## config.mk

```make
export PLATFORM = asap7
export DESIGN_NAME = mem_access_unit
export DESIGN_NICKNAME = d
export VERILOG_FILES = /design/src/rtl/mem_pkg.sv /design/src/rtl/lsu_lane_ops.sv /design/src/rtl/mem_access_unit.sv
export SDC_FILE = /design/constraint.sdc
export NUM_CORES = 1
export LEC_CHECK = 0
export BUFFER_PORTS_ARGS = -buffer_cell BUFx3_ASAP7_75t_R
export CORE_UTILIZATION = 30
export CORNER = BC
export CTS_CLUSTER_DIAMETER = 30
export CTS_CLUSTER_SIZE = 25
export DETAILED_ROUTE_END_ITERATION = 7
export SYNTH_ARGS = -nofsm -noshare
export SYNTH_HDL_FRONTEND = slang
export SYNTH_SLANG_ARGS = --single-unit
```

## constraint.sdc

```tcl
# times in ps, capacitances in fF
create_clock -name clk -period 267 [get_ports clk]
set_input_delay 53.4 -clock clk [delete_from_list [all_inputs] [get_ports clk]]
set_output_delay 53.4 -clock clk [all_outputs]
set_load 1 [all_outputs]
```

## src/rtl/mem_pkg.sv

```systemverilog
// Shared encodings for the MEM-stage load/store unit: access sizes,
// FSM states and the word-alignment mask.
package mem_pkg;

  localparam logic [1:0] SZ_BYTE    = 2'b00;
  localparam logic [1:0] SZ_HALF    = 2'b01;
  localparam logic [1:0] SZ_WORD    = 2'b10;
  localparam logic [1:0] SZ_ILLEGAL = 2'b11;

  // Wide enough for any practical ADDR_W; users slice the low ADDR_W bits.
  localparam logic [63:0] WORD_ALIGN_MASK = 64'hFFFF_FFFF_FFFF_FFFC;

  typedef enum logic [0:0] {
    ST_IDLE   = 1'b0,
    ST_RMW_WR = 1'b1
  } lsu_state_e;

endpackage

```

## src/rtl/lsu_lane_ops.sv

```systemverilog
// Combinational lane logic: merges sub-word store data into a memory word
// and extracts/extends sub-word load data, honouring byte order.
module lsu_lane_ops
  import mem_pkg::*;
#(
  parameter bit LITTLE_ENDIAN = 1'b1
) (
  input  logic [31:0] mem_word,
  input  logic [31:0] wr_data,
  input  logic [1:0]  size,
  input  logic [1:0]  offset,
  input  logic        sign_ext,
  output logic [31:0] merged,
  output logic [31:0] extracted
);

  logic [1:0]  byte_sel_s;
  logic        half_sel_s;
  logic [4:0]  byte_sh_s;
  logic [4:0]  half_sh_s;
  logic [7:0]  byte_s;
  logic [15:0] half_s;

  // Lane selection, store merge and load extension; word size ignores offset.
  always_comb begin
    byte_sel_s = LITTLE_ENDIAN ? offset : ~offset;
    half_sel_s = LITTLE_ENDIAN ? offset[1] : ~offset[1];
    byte_sh_s  = {byte_sel_s, 3'b000};
    half_sh_s  = {half_sel_s, 4'b0000};
    byte_s     = mem_word[byte_sh_s +: 8];
    half_s     = mem_word[half_sh_s +: 16];
    merged     = mem_word;
    extracted  = 32'h0000_0000;
    case (size)
      SZ_BYTE: begin
        merged[byte_sh_s +: 8] = wr_data[7:0];
        extracted = {{24{sign_ext & byte_s[7]}}, byte_s};
      end
      SZ_HALF: begin
        merged[half_sh_s +: 16] = wr_data[15:0];
        extracted = {{16{sign_ext & half_s[15]}}, half_s};
      end
      SZ_WORD: begin
        merged    = wr_data;
        extracted = mem_word;
      end
      default: begin
        merged    = mem_word;
        extracted = 32'h0000_0000;
      end
    endcase
  end

endmodule

```

## src/rtl/mem_access_unit.sv

```systemverilog
// MEM-stage load/store unit in front of data_memory; sub-word stores use a
// 2-cycle read-modify-write. Define LSU_MISALIGN_TRAP_EN to fault on misalignment.
module mem_access_unit
  import mem_pkg::*;
#(
  parameter int ADDR_W        = 32,
  parameter bit LITTLE_ENDIAN = 1'b1
) (
  input  logic              clk,
  input  logic              reset_n,
  input  logic              valid_in,
  input  logic              mem_read,
  input  logic              mem_write,
  input  logic [1:0]        size,
  input  logic              sign_ext,
  input  logic [ADDR_W-1:0] addr,
  input  logic [31:0]       store_data,
  input  logic              flush,
  output logic              dmem_write,
  output logic [ADDR_W-1:0] dmem_address,
  output logic [31:0]       dmem_write_data,
  input  logic [31:0]       dmem_read_data,
  output logic [31:0]       load_data,
  output logic              load_valid,
  output logic              stall,
  output logic              access_fault
);

  lsu_state_e        state_r;
  logic [31:0]       merge_r;
  logic [ADDR_W-1:0] addr_r;
  logic [31:0]       load_data_r;
  logic              load_valid_r;
  logic              fault_r;

  logic              is_idle_s;
  logic              access_s;
  logic              misalign_s;
  logic              fault_s;
  logic              load_s;
  logic              store_s;
  logic              word_store_s;
  logic              sub_store_s;
  logic [ADDR_W-1:0] aligned_addr_s;
  logic [31:0]       merged_s;
  logic [31:0]       extracted_s;

  assign is_idle_s = (state_r == ST_IDLE);
  assign access_s  = is_idle_s & valid_in & ~flush & (mem_read | mem_write);

`ifdef LSU_MISALIGN_TRAP_EN
  assign misalign_s = ((size == SZ_HALF) & addr[0]) |
                      ((size == SZ_WORD) & (addr[1:0] != 2'b00));
`else
  assign misalign_s = 1'b0;
`endif

  assign fault_s      = access_s & ((size == SZ_ILLEGAL) | (mem_read & mem_write) | misalign_s);
  assign load_s       = access_s & ~fault_s & mem_read;
  assign store_s      = access_s & ~fault_s & mem_write;
  assign word_store_s = store_s & (size == SZ_WORD);
  assign sub_store_s  = store_s & (size != SZ_WORD);

  assign aligned_addr_s = addr & WORD_ALIGN_MASK[ADDR_W-1:0];

  lsu_lane_ops #(
    .LITTLE_ENDIAN(LITTLE_ENDIAN)
  ) u_lane_ops (
    .mem_word (dmem_read_data),
    .wr_data  (store_data),
    .size     (size),
    .offset   (addr[1:0]),
    .sign_ext (sign_ext),
    .merged   (merged_s),
    .extracted(extracted_s)
  );

  // Gated by reset_n so a write in flight is dropped the instant reset asserts.
  assign dmem_write      = reset_n & (~is_idle_s | word_store_s);
  assign stall           = reset_n & sub_store_s;
  assign dmem_address    = is_idle_s ? aligned_addr_s : addr_r;
  assign dmem_write_data = is_idle_s ? store_data : merge_r;

  assign load_data    = load_data_r;
  assign load_valid   = load_valid_r;
  assign access_fault = fault_r;

  // Control FSM plus registered load result, fault pulse and merge buffer.
  always_ff @(posedge clk or negedge reset_n) begin
    if (!reset_n) begin
      state_r      <= ST_IDLE;
      merge_r      <= 32'h0000_0000;
      addr_r       <= '0;
      load_data_r  <= 32'h0000_0000;
      load_valid_r <= 1'b0;
      fault_r      <= 1'b0;
    end else begin
      load_valid_r <= load_s;
      fault_r      <= fault_s;
      if (load_s) begin
        load_data_r <= extracted_s;
      end
      case (state_r)
        ST_IDLE: begin
          if (sub_store_s) begin
            merge_r <= merged_s;
            addr_r  <= aligned_addr_s;
            state_r <= ST_RMW_WR;
          end
        end
        ST_RMW_WR: state_r <= ST_IDLE;
        default:   state_r <= ST_IDLE;
      endcase
    end
  end

endmodule

```

==> reports/qor.txt, run 1 <==
synthesized area per cell: 0.137 um2
violated checks: negative setup slack
width of the chip: 19.1 um
max-slew headroom at the worst pin: 0.482
Max Cap Viol: 0
number of diodes added for antenna fixing: 0
vias per inst: 7.11
fraction of layout instances using a drive strength above 1: 0.348
GR M2 Demand/Resource: 0.200
worst clock skew: 3.87 ps
Max clock buf depth: 2
routed length per placed instance: 2.54 um
Slew Limit Fails: 0
Detailed Route WL: 2680 um
number of CTS-inserted buffers: 9
Synthesis Warnings: 1
clock latency reported for the late side of the worst-skew pair: 50 ps
# rows: 63
number of global-route vias before repair: 6533
endpoint of the most critical register-to-register path: merge_r[18]$_DFFE_PN0P_
CTS tree: built
estimated wirelength of the detail-placed design: 1970 um
count of clock tree sinks: 97
worst path arrival time: 215 ps
setup ws final: -0.965 ps
FF-to-FF path depth: 6
LEAKAGE: 58.7 nW
maximum number of pins on one net before global-route repair: 64
signed area change from the synthesized netlist to the final layout: 28.9%
final worst-path cycle share: 1.00
initial core utilization: 0.303
drt pass-1 iters: 4
final worst path period need: 268 ps
hold crit path type: primary input to register
buffer cell driving the clock tree root: BUFx4_ASAP7_75t_R
library cell occupying the most area in the post-synthesis netlist: DFFASRHQNx1_ASAP7_75t_R
setup violation total in the final timing report: 1
type of the worst setup path: register to primary output
status: complete, but fails checks
nature of the critical path endpoint: primary output
M3 track demand over resource: 0.159
delay of the slowest critical-path stage: 55 ps
number of buffers added on ports: 202
flip-flop and latch count after synthesis: 97
area share of the largest cell type after synthesis: 0.418
commonest non-fill, non-tap cells in the layout: BUFx3_ASAP7_75t_R (215), AO21x1_ASAP7_75t_R (125), DFFASRHQNx1_ASAP7_75t_R (97), TIEHIx1_ASAP7_75t_R (97), NOR2x1_ASAP7_75t_R (89)
final total power: 0.00166 W
number of vias in the routed layout: 7506
Most Crowded Layer GR: M2
final hold vios: 0
Final Wtd Congestion: 0.556
combined global-route utilization of all metal layers: 0.0848
wire length of the first global-routing pass: 3820 um
core area: 290 um2
nature of the critical path startpoint: register
cell family contributing the most delay on the critical path: simple AND/OR/NAND/NOR gates
leading cell type in the layout, fill and taps excluded: BUFx3_ASAP7_75t_R
leading cell types by total area after synthesis: DFFASRHQNx1_ASAP7_75t_R (42%), AO21x1_ASAP7_75t_R (12%), NOR2x1_ASAP7_75t_R (8.8%), AOI22x1_ASAP7_75t_R (5.8%), NAND2x1_ASAP7_75t_R (5.4%)
worst slew pin tran: 166 ps
worst hold path endpoint: access_fault$_DFF_PN0_
final std cells w/o fill: 1056
worst min-delay path startpoint: flush
Cell Count Post-Placement: 1032
Reg clk slew, reported paths: 22 ps
number of cells on the worst hold path: 2
worst endpoint required time: 214 ps
worst hold-check slack: 7.74 ps
Fmax: 3.73 GHz
maximum fanout count along the critical path: 4
mapped cell area: 88.0 um2
worst vdd ir: 3.56 mV
Antenna Nets Post-Route: 0
depth of the CTS H-tree: 3
share of the yosys chip area belonging to registers: 0.418
post-synthesis cell count: 644
area enclosed by the die boundary: 366 um2
fraction of M4 tracks used by global routing: 0.0333
Post-route DRC: 0
DRT iter0 DRCs: 268
# IOs: 205
count of buffer and inverter cells on the critical path: 2
Unique masters post-synth: 34
Final nets: 1031
cell breakdown of the critical path: NAND2x1, OR4x1, OR2x2, INVx4, AND2x4, BUFx6f
Overflow after GRT: 0
Crit-path slowest cell: DFFASRHQNx1_ASAP7_75t_R
Die Y-Extent: 19.1 um
origin of the critical flop-to-flop path: state_r$_DFF_PN0_
setup repair after global routing missed its margin: true
worst reg-to-reg setup slack: 10 ps
power density relative to cell area: 14600 nW/um2
worst setup timing slack at the placement stage: 36.1 ps
-- state kept, by name, summed over array words and instances, names as in the netlist --
name,cells
load_data,32
merge_r,32
state_r,1
access_fault,1
load_valid,1
addr_r,30
-- worst max path at each step --
| stage | start | endpoint | slack, ps | depth (start not counted) |
|---|---|---|---|---|
| 2_1_floorplan | valid_in | stall | 32 | 7 |
| 3_3_place_gp | size[1] | load_data[2]$_DFFE_PN0P_ | 37 | 6 |
| 3_5_place_dp | size[1] | load_data[5]$_DFFE_PN0P_ | 36 | 6 |
| 4_1_cts | state_r$_DFF_PN0_ | dmem_write_data[14] | 0.3 | 5 |
| 5_1_grt | state_r$_DFF_PN0_ | stall | -9 | 6 |
| 6_report | state_r$_DFF_PN0_ | stall | -1 | 6 |
-- synth_stat cells --
master and count:
BUFx4f_ASAP7_75t_R 2, AO222x2_ASAP7_75t_R 12, INVx1_ASAP7_75t_R 49, AO221x1_ASAP7_75t_R 2
OA211x2_ASAP7_75t_R 5, AND2x2_ASAP7_75t_R 20, OAI21x1_ASAP7_75t_R 1, TIELOx1_ASAP7_75t_R 1
BUFx2_ASAP7_75t_R 31, AND4x1_ASAP7_75t_R 3, OR2x2_ASAP7_75t_R 2, BUFx6f_ASAP7_75t_R 5
AOI211x1_ASAP7_75t_R 5, AOI22x1_ASAP7_75t_R 35, NOR3x1_ASAP7_75t_R 1, AO32x1_ASAP7_75t_R 18
AO211x2_ASAP7_75t_R 1, BUFx12f_ASAP7_75t_R 1, AO21x1_ASAP7_75t_R 125, NOR2x1_ASAP7_75t_R 89
INVx4_ASAP7_75t_R 2, AND3x1_ASAP7_75t_R 14, AOI21x1_ASAP7_75t_R 7, NAND2x1_ASAP7_75t_R 54
OR4x1_ASAP7_75t_R 2, OR3x1_ASAP7_75t_R 4, OA21x2_ASAP7_75t_R 39, NAND3x1_ASAP7_75t_R 1
DFFASRHQNx1_ASAP7_75t_R 97, INVx3_ASAP7_75t_R 1, OR5x1_ASAP7_75t_R 1, TIEHIx1_ASAP7_75t_R 1
MAJx2_ASAP7_75t_R 1, BUFx3_ASAP7_75t_R 12
-- metal layers --
layer  share of wire  wire length [um]
M7                 0                 0
M6                 0                 0
M5             0.038               102
M4              0.13               339
M3              0.45              1210
M2              0.38              1020
-- per-stage QoR --
| step | cell area (um2) | TNS [ps] | utilization |
|---|---|---|---|
| after global placement | 111 | 0 | 0.381 |
| final | 113 | -0.965 | 0.391 |
| after global routing | 113 | -16.7 | 0.391 |
| after detailed placement | 111 | 0 | 0.381 |
| after floorplan | 92.2 | 0 | - |
| after CTS | 112 | 0 | 0.387 |
-- power by group --
part	total, W	switching [W]	internal, W
Sequential	0.000785	0.000113	0.000671
Clock	0.000312	0.000188	0.000125
Combinational	0.000559	0.000240	0.000318
-- cell type report --
class                      instances  area [um2]
clock inverter                     2       0.160
multi-input combinational        442        44.3
clock buffer                      13        1.37
fill                            1482         177
tap                              126        3.67
sequential                        97        36.8
timing repair buffer             225        20.4
inverter                          52        2.41
tie                               99        4.33
-- repair_timing --
action | CTS | global route
hold buffers | 0 | 0
pin swaps | 1 | 2
gates cloned | 0 | 3
setup endpoints to repair | 30 | 35
setup buffers | 0 | 6
gates resized for setup | 6 | 5
-- cell families (layout without fill, tap and decap cells) --
group	Yosys count	in the layout	synth area share
adder cells (fa/ha/maj)	1	1	0.00149
AO/OA/AOI/OAI	250	250	0.308
flip-flops	97	97	0.418
AND/OR/NAND/NOR	191	191	0.193
buffers and inverters	103	292	0.0787
other	2	99	0.000994
Power figures use the tool's default switching activity.
==> run 2: changes to the inputs <==
- CORE_UTILIZATION: 30 -> 54
- PLACE_DENSITY: default -> 0.83
==> run 2 against run 1 <==
The run now ends clean. First-iteration DRC count fell by 23%. Final cell count fell by 2.9%. Total power rose by 2.6%. Final area fell by 0.39%. Clock power rose by 13%. Maximum frequency rose by 3.0%. Non-clock buffer count rose by 2. Sequential cell count did not move. Critical path type unchanged. Critical endpoint unchanged.
==> reports/qor.txt, run 2 (same netlist as run 1, synthesis figures left out) <==
vias per inst: 7.31 (+2.9%)
nature of the critical path endpoint: primary output
maximum fanout count along the critical path: 4 (unchanged)
setup violation total in the final timing report: 0 (-1)
# IOs: 205 (unchanged)
switching power: 0.000550 W (+1.7%)
number of diodes added for antenna fixing: 0 (unchanged)
Die Y-Extent: 14.8 um (-23%)
number of global-route vias before repair: 6820 (+4.4%)
worst clock skew: 2.24 ps (-1.63 ps)
width of the chip: 14.8 um (-23%)
worst vdd ir: 4.09 mV (+15%)
initial core utilization: 0.558 (+0.255)
Detailed Route WL: 2350 um (-12%)
Reg clk slew, reported paths: 21 ps (-2 ps)
status: completed
type of the worst setup path: register to primary output
CTS tree: built
Crit-path slowest cell: DFFASRHQNx1_ASAP7_75t_R
count of buffer and inverter cells on the critical path: 2 (unchanged)
setup repair after global routing missed its margin: false
estimated wirelength of the detail-placed design: 1810 um (-8.1%)
number of filler cells placed in the layout: 828 (-44%)
Final nets: 1033 (+0.19%)
worst path arrival time: 207 ps (-8 ps)
wire length of the first global-routing pass: 3540 um (-7.2%)
final hold vios: 0 (unchanged)
final std cells w/o fill: 1025 (-2.9%)
sequential fraction of design power: 0.462 (-0.012)
core area: 158 um2 (-46%)
number of CTS-inserted buffers: 9 (unchanged)
# rows: 46 (-27%)
accumulated negative setup slack: 0 ps (+0.965 ps)
Cell Count Post-Placement: 1000 (-3.1%)
cell breakdown of the critical path: NAND2x1, OR4x1, OR2x2, INVx4, AND2x2, BUFx3
drt pass-1 iters: 4 (unchanged)
combined global-route utilization of all metal layers: 0.130 (+0.0450)
commonest non-fill, non-tap cells in the layout: BUFx3_ASAP7_75t_R (218), AO21x1_ASAP7_75t_R (125), DFFASRHQNx1_ASAP7_75t_R (97), TIEHIx1_ASAP7_75t_R (97), NOR2x1_ASAP7_75t_R (89)
area enclosed by the die boundary: 218 um2 (-40%)
Fmax: 3.85 GHz (+3.0%)
Power Internal: 0.00115 W (+3.1%)
maximum number of pins on one net before global-route repair: 68 (+6.3%)
power density relative to cell area: 15000 nW/um2 (+3.0%)
final worst-path cycle share: 0.974 (-0.0297)
clock power share: 0.208 (+0.019)
clock latency reported for the late side of the worst-skew pair: 49 ps (-2 ps)
Comb power frac: 0.329 (-0.008)
Overflow after GRT: 0 (unchanged)
leading cell type in the layout, fill and taps excluded: BUFx3_ASAP7_75t_R
cell family contributing the most delay on the critical path: simple AND/OR/NAND/NOR gates
Max clock buf depth: 2 (unchanged)
number of buffers added on ports: 202 (unchanged)
Final Wtd Congestion: 0.628 (+13%)
worst slew pin tran: 153 ps (-12.8 ps)
depth of the CTS H-tree: 3 (unchanged)
final worst path period need: 260 ps (-7.92 ps)
buffer cell driving the clock tree root: BUFx4_ASAP7_75t_R
max-slew headroom at the worst pin: 0.522 (+0.0401)
routed length per placed instance: 2.29 um (-9.8%)
Post-route DRC: 0 (unchanged)
worst hold-check slack: 10.2 ps (+2.44 ps)
nature of the critical path startpoint: register
delay of the slowest critical-path stage: 52 ps (-3 ps)
signed area change from the synthesized netlist to the final layout: 28.4%
Sw Share: 0.324 (-0.00306)
Slew Limit Fails: 0 (unchanged)
number of vias in the routed layout: 7497 (-0.12%)
fraction of layout instances using a drive strength above 1: 0.349 (+0.00102)
count of clock tree sinks: 97 (unchanged)
hold crit path type: primary input to register
Antenna Nets Post-Route: 0 (unchanged)
DRT iter0 DRCs: 207 (-23%)
LEAKAGE: 58.8 nW (+0.13%)
Max Cap Viol: 0 (unchanged)
worst endpoint required time: 214 ps (about the same)
-- run 2: per-layer routing --
metal	vias to the layer above	global-route usage	routed length, um
M2	3937	0.289	728
M3	721	0.257	1120
M6	0	0	0
M5	4	0.0469	125
M4	130	0.0437	367
M1	2705	-	-
M7	-	0	0
-- run 2: path summary, 6_finish.rpt --
path / from / endpoint / slack [ps] / cells after the start
min in group asynchronous: reset_n / addr_r[29]$_DFFE_PN0P_ / 11 / 2
setup / recovery: state_r$_DFF_PN0_ / stall / 7 / 6
hold / removal: flush / access_fault$_DFF_PN0_ / 10 / 2
max in group asynchronous: reset_n / load_data[8]$_DFFE_PN0P_ / 165 / 3
setup reg to reg: state_r$_DFF_PN0_ / merge_r[9]$_DFFE_PN0P_ / 10 / 7
hold reg to reg: load_data[8]$_DFFE_PN0P_ / load_data[8]$_DFFE_PN0P_ / 38 / 1
-- run 2: power by group through the flow --
| stage | logic [W] | clock network, W | registers [W] |
|---|---|---|---|
| after floorplan | 0.000348 | 0 | 0.000785 |
| after global placement | 0.000544 | 0 | 0.000796 |
| after detailed placement | 0.000553 | 0 | 0.000799 |
| after CTS | 0.000555 | 0.000354 | 0.000785 |
| after global routing | 0.000582 | 0.000371 | 0.000792 |
| final | 0.000560 | 0.000354 | 0.000786 |
-- run 2: what timing repair did --
action | CTS | global route
cloned | 0 | 1
setup buffers | 0 | 7
hold buffers | 1 | 0
hold endpoints to repair | 8 | 0
pin swaps | 0 | 2
resized for setup | 1 | 4
setup endpoints to repair | 1 | 46
-- run 2: worst reg2reg max path, stage delays in order, from the launching register on --
cell	delay [ps]
DFFASRHQNx1_ASAP7_75t_R	52
NAND2x1_ASAP7_75t_R	14
OR4x1_ASAP7_75t_R	33
OR2x2_ASAP7_75t_R	25
BUFx3_ASAP7_75t_R	15
BUFx6f_ASAP7_75t_R	19
NAND2x1_ASAP7_75t_R	67
OA21x2_ASAP7_75t_R	19
-- run 2: cell type report --
class	instances	area [um2]	area share
clock buffers	12	1.56	0.0138
clock inverters	4	0.569	0.00503
inverters	52	2.39	0.0212
multi-input cells	442	44.2	0.391
flip-flops and latches	97	36.8	0.325
well taps	92	2.68	0.0237
tie cells	99	4.33	0.0383
repair buffers	227	20.5	0.181
-- run 2: metrics by stage --
stage | area (um2) | setup slack (ps) | power, W | util
after detailed placement | 110 | 37.7 | 0.00135 | 0.697
after CTS | 112 | 0.412 | 0.00169 | 0.711
final | 113 | 6.95 | 0.00170 | 0.717
after floorplan | 92.2 | 31.6 | 0.00113 | -
after global routing | 113 | 0.963 | 0.00175 | 0.717
after global placement | 110 | 42.6 | 0.00134 | 0.697
==> run 3: changes to the inputs <==
- SKIP_CTS_REPAIR_TIMING: default -> 1
- clock period: 267 -> 255 ps (I/O delays scaled with it)
==> run 3 against run 2 <==
The flow now finishes with violations (negative setup slack). Via count up 4.1%. Non-clock buffer count is 10 higher. Sequential power grew 5.6%. Largest cell class unchanged. Clock skew is 0.31 ps higher. Final cell count grew 0.98%. Setup slack lost 16 ps. Sequential cell count did not move. Critical path depth is the same. Final area grew 2.9%. Critical path type unchanged. Routed wire length up 5.5%.
==> reports/qor.txt, run 3 (same netlist as run 1, synthesis figures left out) <==
number of cells on the worst hold path: 2 (unchanged)
Slew Limit Fails: 0 (unchanged)
maximum number of pins on one net before global-route repair: 98 (+44%)
worst vdd ir: 4.76 mV (+16%)
status: complete, but fails checks
Die Y-Extent: 14.8 um (unchanged)
depth of the CTS H-tree: 3 (unchanged)
fraction of layout instances using a drive strength above 1: 0.374 (+0.0249)
nature of the critical path startpoint: register
setup violation total in the final timing report: 9 (+9)
Reg clk slew, reported paths: 21 ps (about the same)
power density relative to cell area: 15400 nW/um2 (+2.7%)
estimated wirelength of the detail-placed design: 1820 um (+0.30%)
area of the multi-input gates: 45.4 um2 (+2.6%)
routed length per placed instance: 2.39 um (+4.5%)
type of the worst setup path: register to primary output
setup repair after global routing missed its margin: true
final core area utilization: 0.738 (+0.0211)
worst min-delay path startpoint: flush
count of clock tree sinks: 97 (unchanged)
width of the chip: 14.8 um (unchanged)
number of diodes added for antenna fixing: 0 (unchanged)
signed area change from the synthesized netlist to the final layout: 32.2%
wire length of the first global-routing pass: 3560 um (+0.48%)
core area: 158 um2 (unchanged)
Max Cap Viol: 0 (unchanged)
sequential fraction of design power: 0.462 (about the same)
vias per inst: 7.54 (+3.0%)
clock latency reported for the late side of the worst-skew pair: 49 ps (about the same)
Final Wtd Congestion: 0.648 (+3.2%)
worst setup timing slack at the placement stage: 23.5 ps (-14.2 ps)
nature of the critical path endpoint: primary output
Register Area: 36.8 um2 (unchanged)
origin of the critical flop-to-flop path: state_r$_DFF_PN0_
number of buffers added on ports: 202 (unchanged)
Fmax: 3.78 GHz
endpoint of the most critical register-to-register path: merge_r[16]$_DFFE_PN0P_
final worst-path cycle share: 1.04
max-slew headroom at the worst pin: 0.494 (-0.0279)
# rows: 46 (unchanged)
violated checks: negative setup slack
worst path arrival time: 213 ps (+7 ps)
Antenna Nets Post-Route: 0 (unchanged)
final hold vios: 0 (unchanged)
LEAKAGE: 64.3 nW (+9.3%)
FF-to-FF path depth: 7 (unchanged)
number of global-route vias before repair: 6873 (+0.78%)
number of filler cells placed in the layout: 777 (-6.2%)
worst slew pin tran: 162 ps (+8.94 ps)
initial core utilization: 0.558 (unchanged)
commonest non-fill, non-tap cells in the layout: BUFx3_ASAP7_75t_R (220), AO21x1_ASAP7_75t_R (125), DFFASRHQNx1_ASAP7_75t_R (97), TIEHIx1_ASAP7_75t_R (97), NOR2x1_ASAP7_75t_R (73)
worst clock skew: 2.55 ps (+0.314 ps)
CTS tree: built
number of vias in the routed layout: 7801 (+4.1%)
leading cell type in the layout, fill and taps excluded: BUFx3_ASAP7_75t_R
Sw Share: 0.327 (+0.00324)
# IOs: 205 (unchanged)
area enclosed by the die boundary: 218 um2 (unchanged)
Overflow after GRT: 0 (unchanged)
drt pass-1 iters: 4 (unchanged)
final worst path period need: 264 ps
Power Internal: 0.00121 W (+5.2%)
switching power: 0.000587 W (+6.8%)
number of CTS-inserted buffers: 9 (unchanged)
Max clock buf depth: 2 (unchanged)
Comb power frac: 0.332 (+0.003)
maximum fanout count along the critical path: 5 (+1)
DRT iter0 DRCs: 209 (+0.97%)
Post-route DRC: 0 (unchanged)
worst reg-to-reg setup slack: 27 ps (+17 ps)
worst hold path endpoint: access_fault$_DFF_PN0_
combined global-route utilization of all metal layers: 0.130 (about the same)
setup ws final: -9.49 ps (-16.4 ps)
Final nets: 1043 (+0.97%)
buffer cell driving the clock tree root: BUFx4_ASAP7_75t_R
hold crit path type: primary input to register
clock power share: 0.206 (-0.002)
worst endpoint required time: 204 ps (-10 ps)
Detailed Route WL: 2480 um (+5.5%)
run 3: critical path, cell delays in order, from the launching register on:
cell	delay, ps
DFFASRHQNx1_ASAP7_75t_R	55
NAND2x1_ASAP7_75t_R	15
OR4x1_ASAP7_75t_R	35
OR2x2_ASAP7_75t_R	25
INVx4_ASAP7_75t_R	7
AND2x4_ASAP7_75t_R	14
BUFx6f_ASAP7_75t_R	11
run 3: how the worst max path moves through the flow:
stage                           start                        end  slack (ps)
detailed placement            addr[1]  load_data[18]$_DFFE_PN0P_          23
floorplan                    valid_in                      stall          24
global placement              addr[1]  load_data[18]$_DFFE_PN0P_          26
CTS                 state_r$_DFF_PN0_           dmem_address[17]         -22
finish              state_r$_DFF_PN0_                      stall          -9
global route        state_r$_DFF_PN0_                      stall         -16
run 3: area by class of cell:
| type | count | share of cell area |
|---|---|---|
| Clock inverter | 4 | 0.00501 |
| Sequential cell | 97 | 0.316 |
| Tap cell | 92 | 0.0231 |
| Clock buffer | 12 | 0.0134 |
| Timing Repair Buffer | 237 | 0.194 |
| Tie cell | 99 | 0.0372 |
| Inverter | 52 | 0.0211 |
| Multi-Input combinational cell | 442 | 0.390 |
run 3: power groups by stage:
stage                     sequential (W)  clock (W)  combinational [W]
after global placement          0.000833          0           0.000572
final                           0.000830   0.000371           0.000596
after global routing            0.000837   0.000388           0.000619
after floorplan                 0.000822          0           0.000364
after detailed placement        0.000836          0           0.000581
after CTS                       0.000821   0.000372           0.000584
run 3: through the flow:
| step | cells | hold WS (ps) | setup TNS (ps) | cell area [um2] | total power (W) |
|---|---|---|---|---|---|
| 5_1_grt | 1035 | 4.56 | -136 | 116 | 0.00184 |
| 3_3_place_gp | 1001 | 38.4 | 0 | 110 | 0.00141 |
| 2_1_floorplan | 741 | 34.1 | 0 | 92.2 | 0.00119 |
| 4_1_cts | 1017 | -2.07 | -197 | 112 | 0.00178 |
| 3_5_place_dp | 1001 | 38.8 | 0 | 110 | 0.00142 |
| 6_report | 1035 | 6.69 | -39.8 | 116 | 0.00180 |
run 3: routing by layer:
metal / GRT usage / wire, um
M2: 0.290 / 741
M5: 0.0490 / 136
M4: 0.0443 / 411
M3: 0.254 / 1180
M7: 0.00267 / 5
M6: 0.000300 / 0
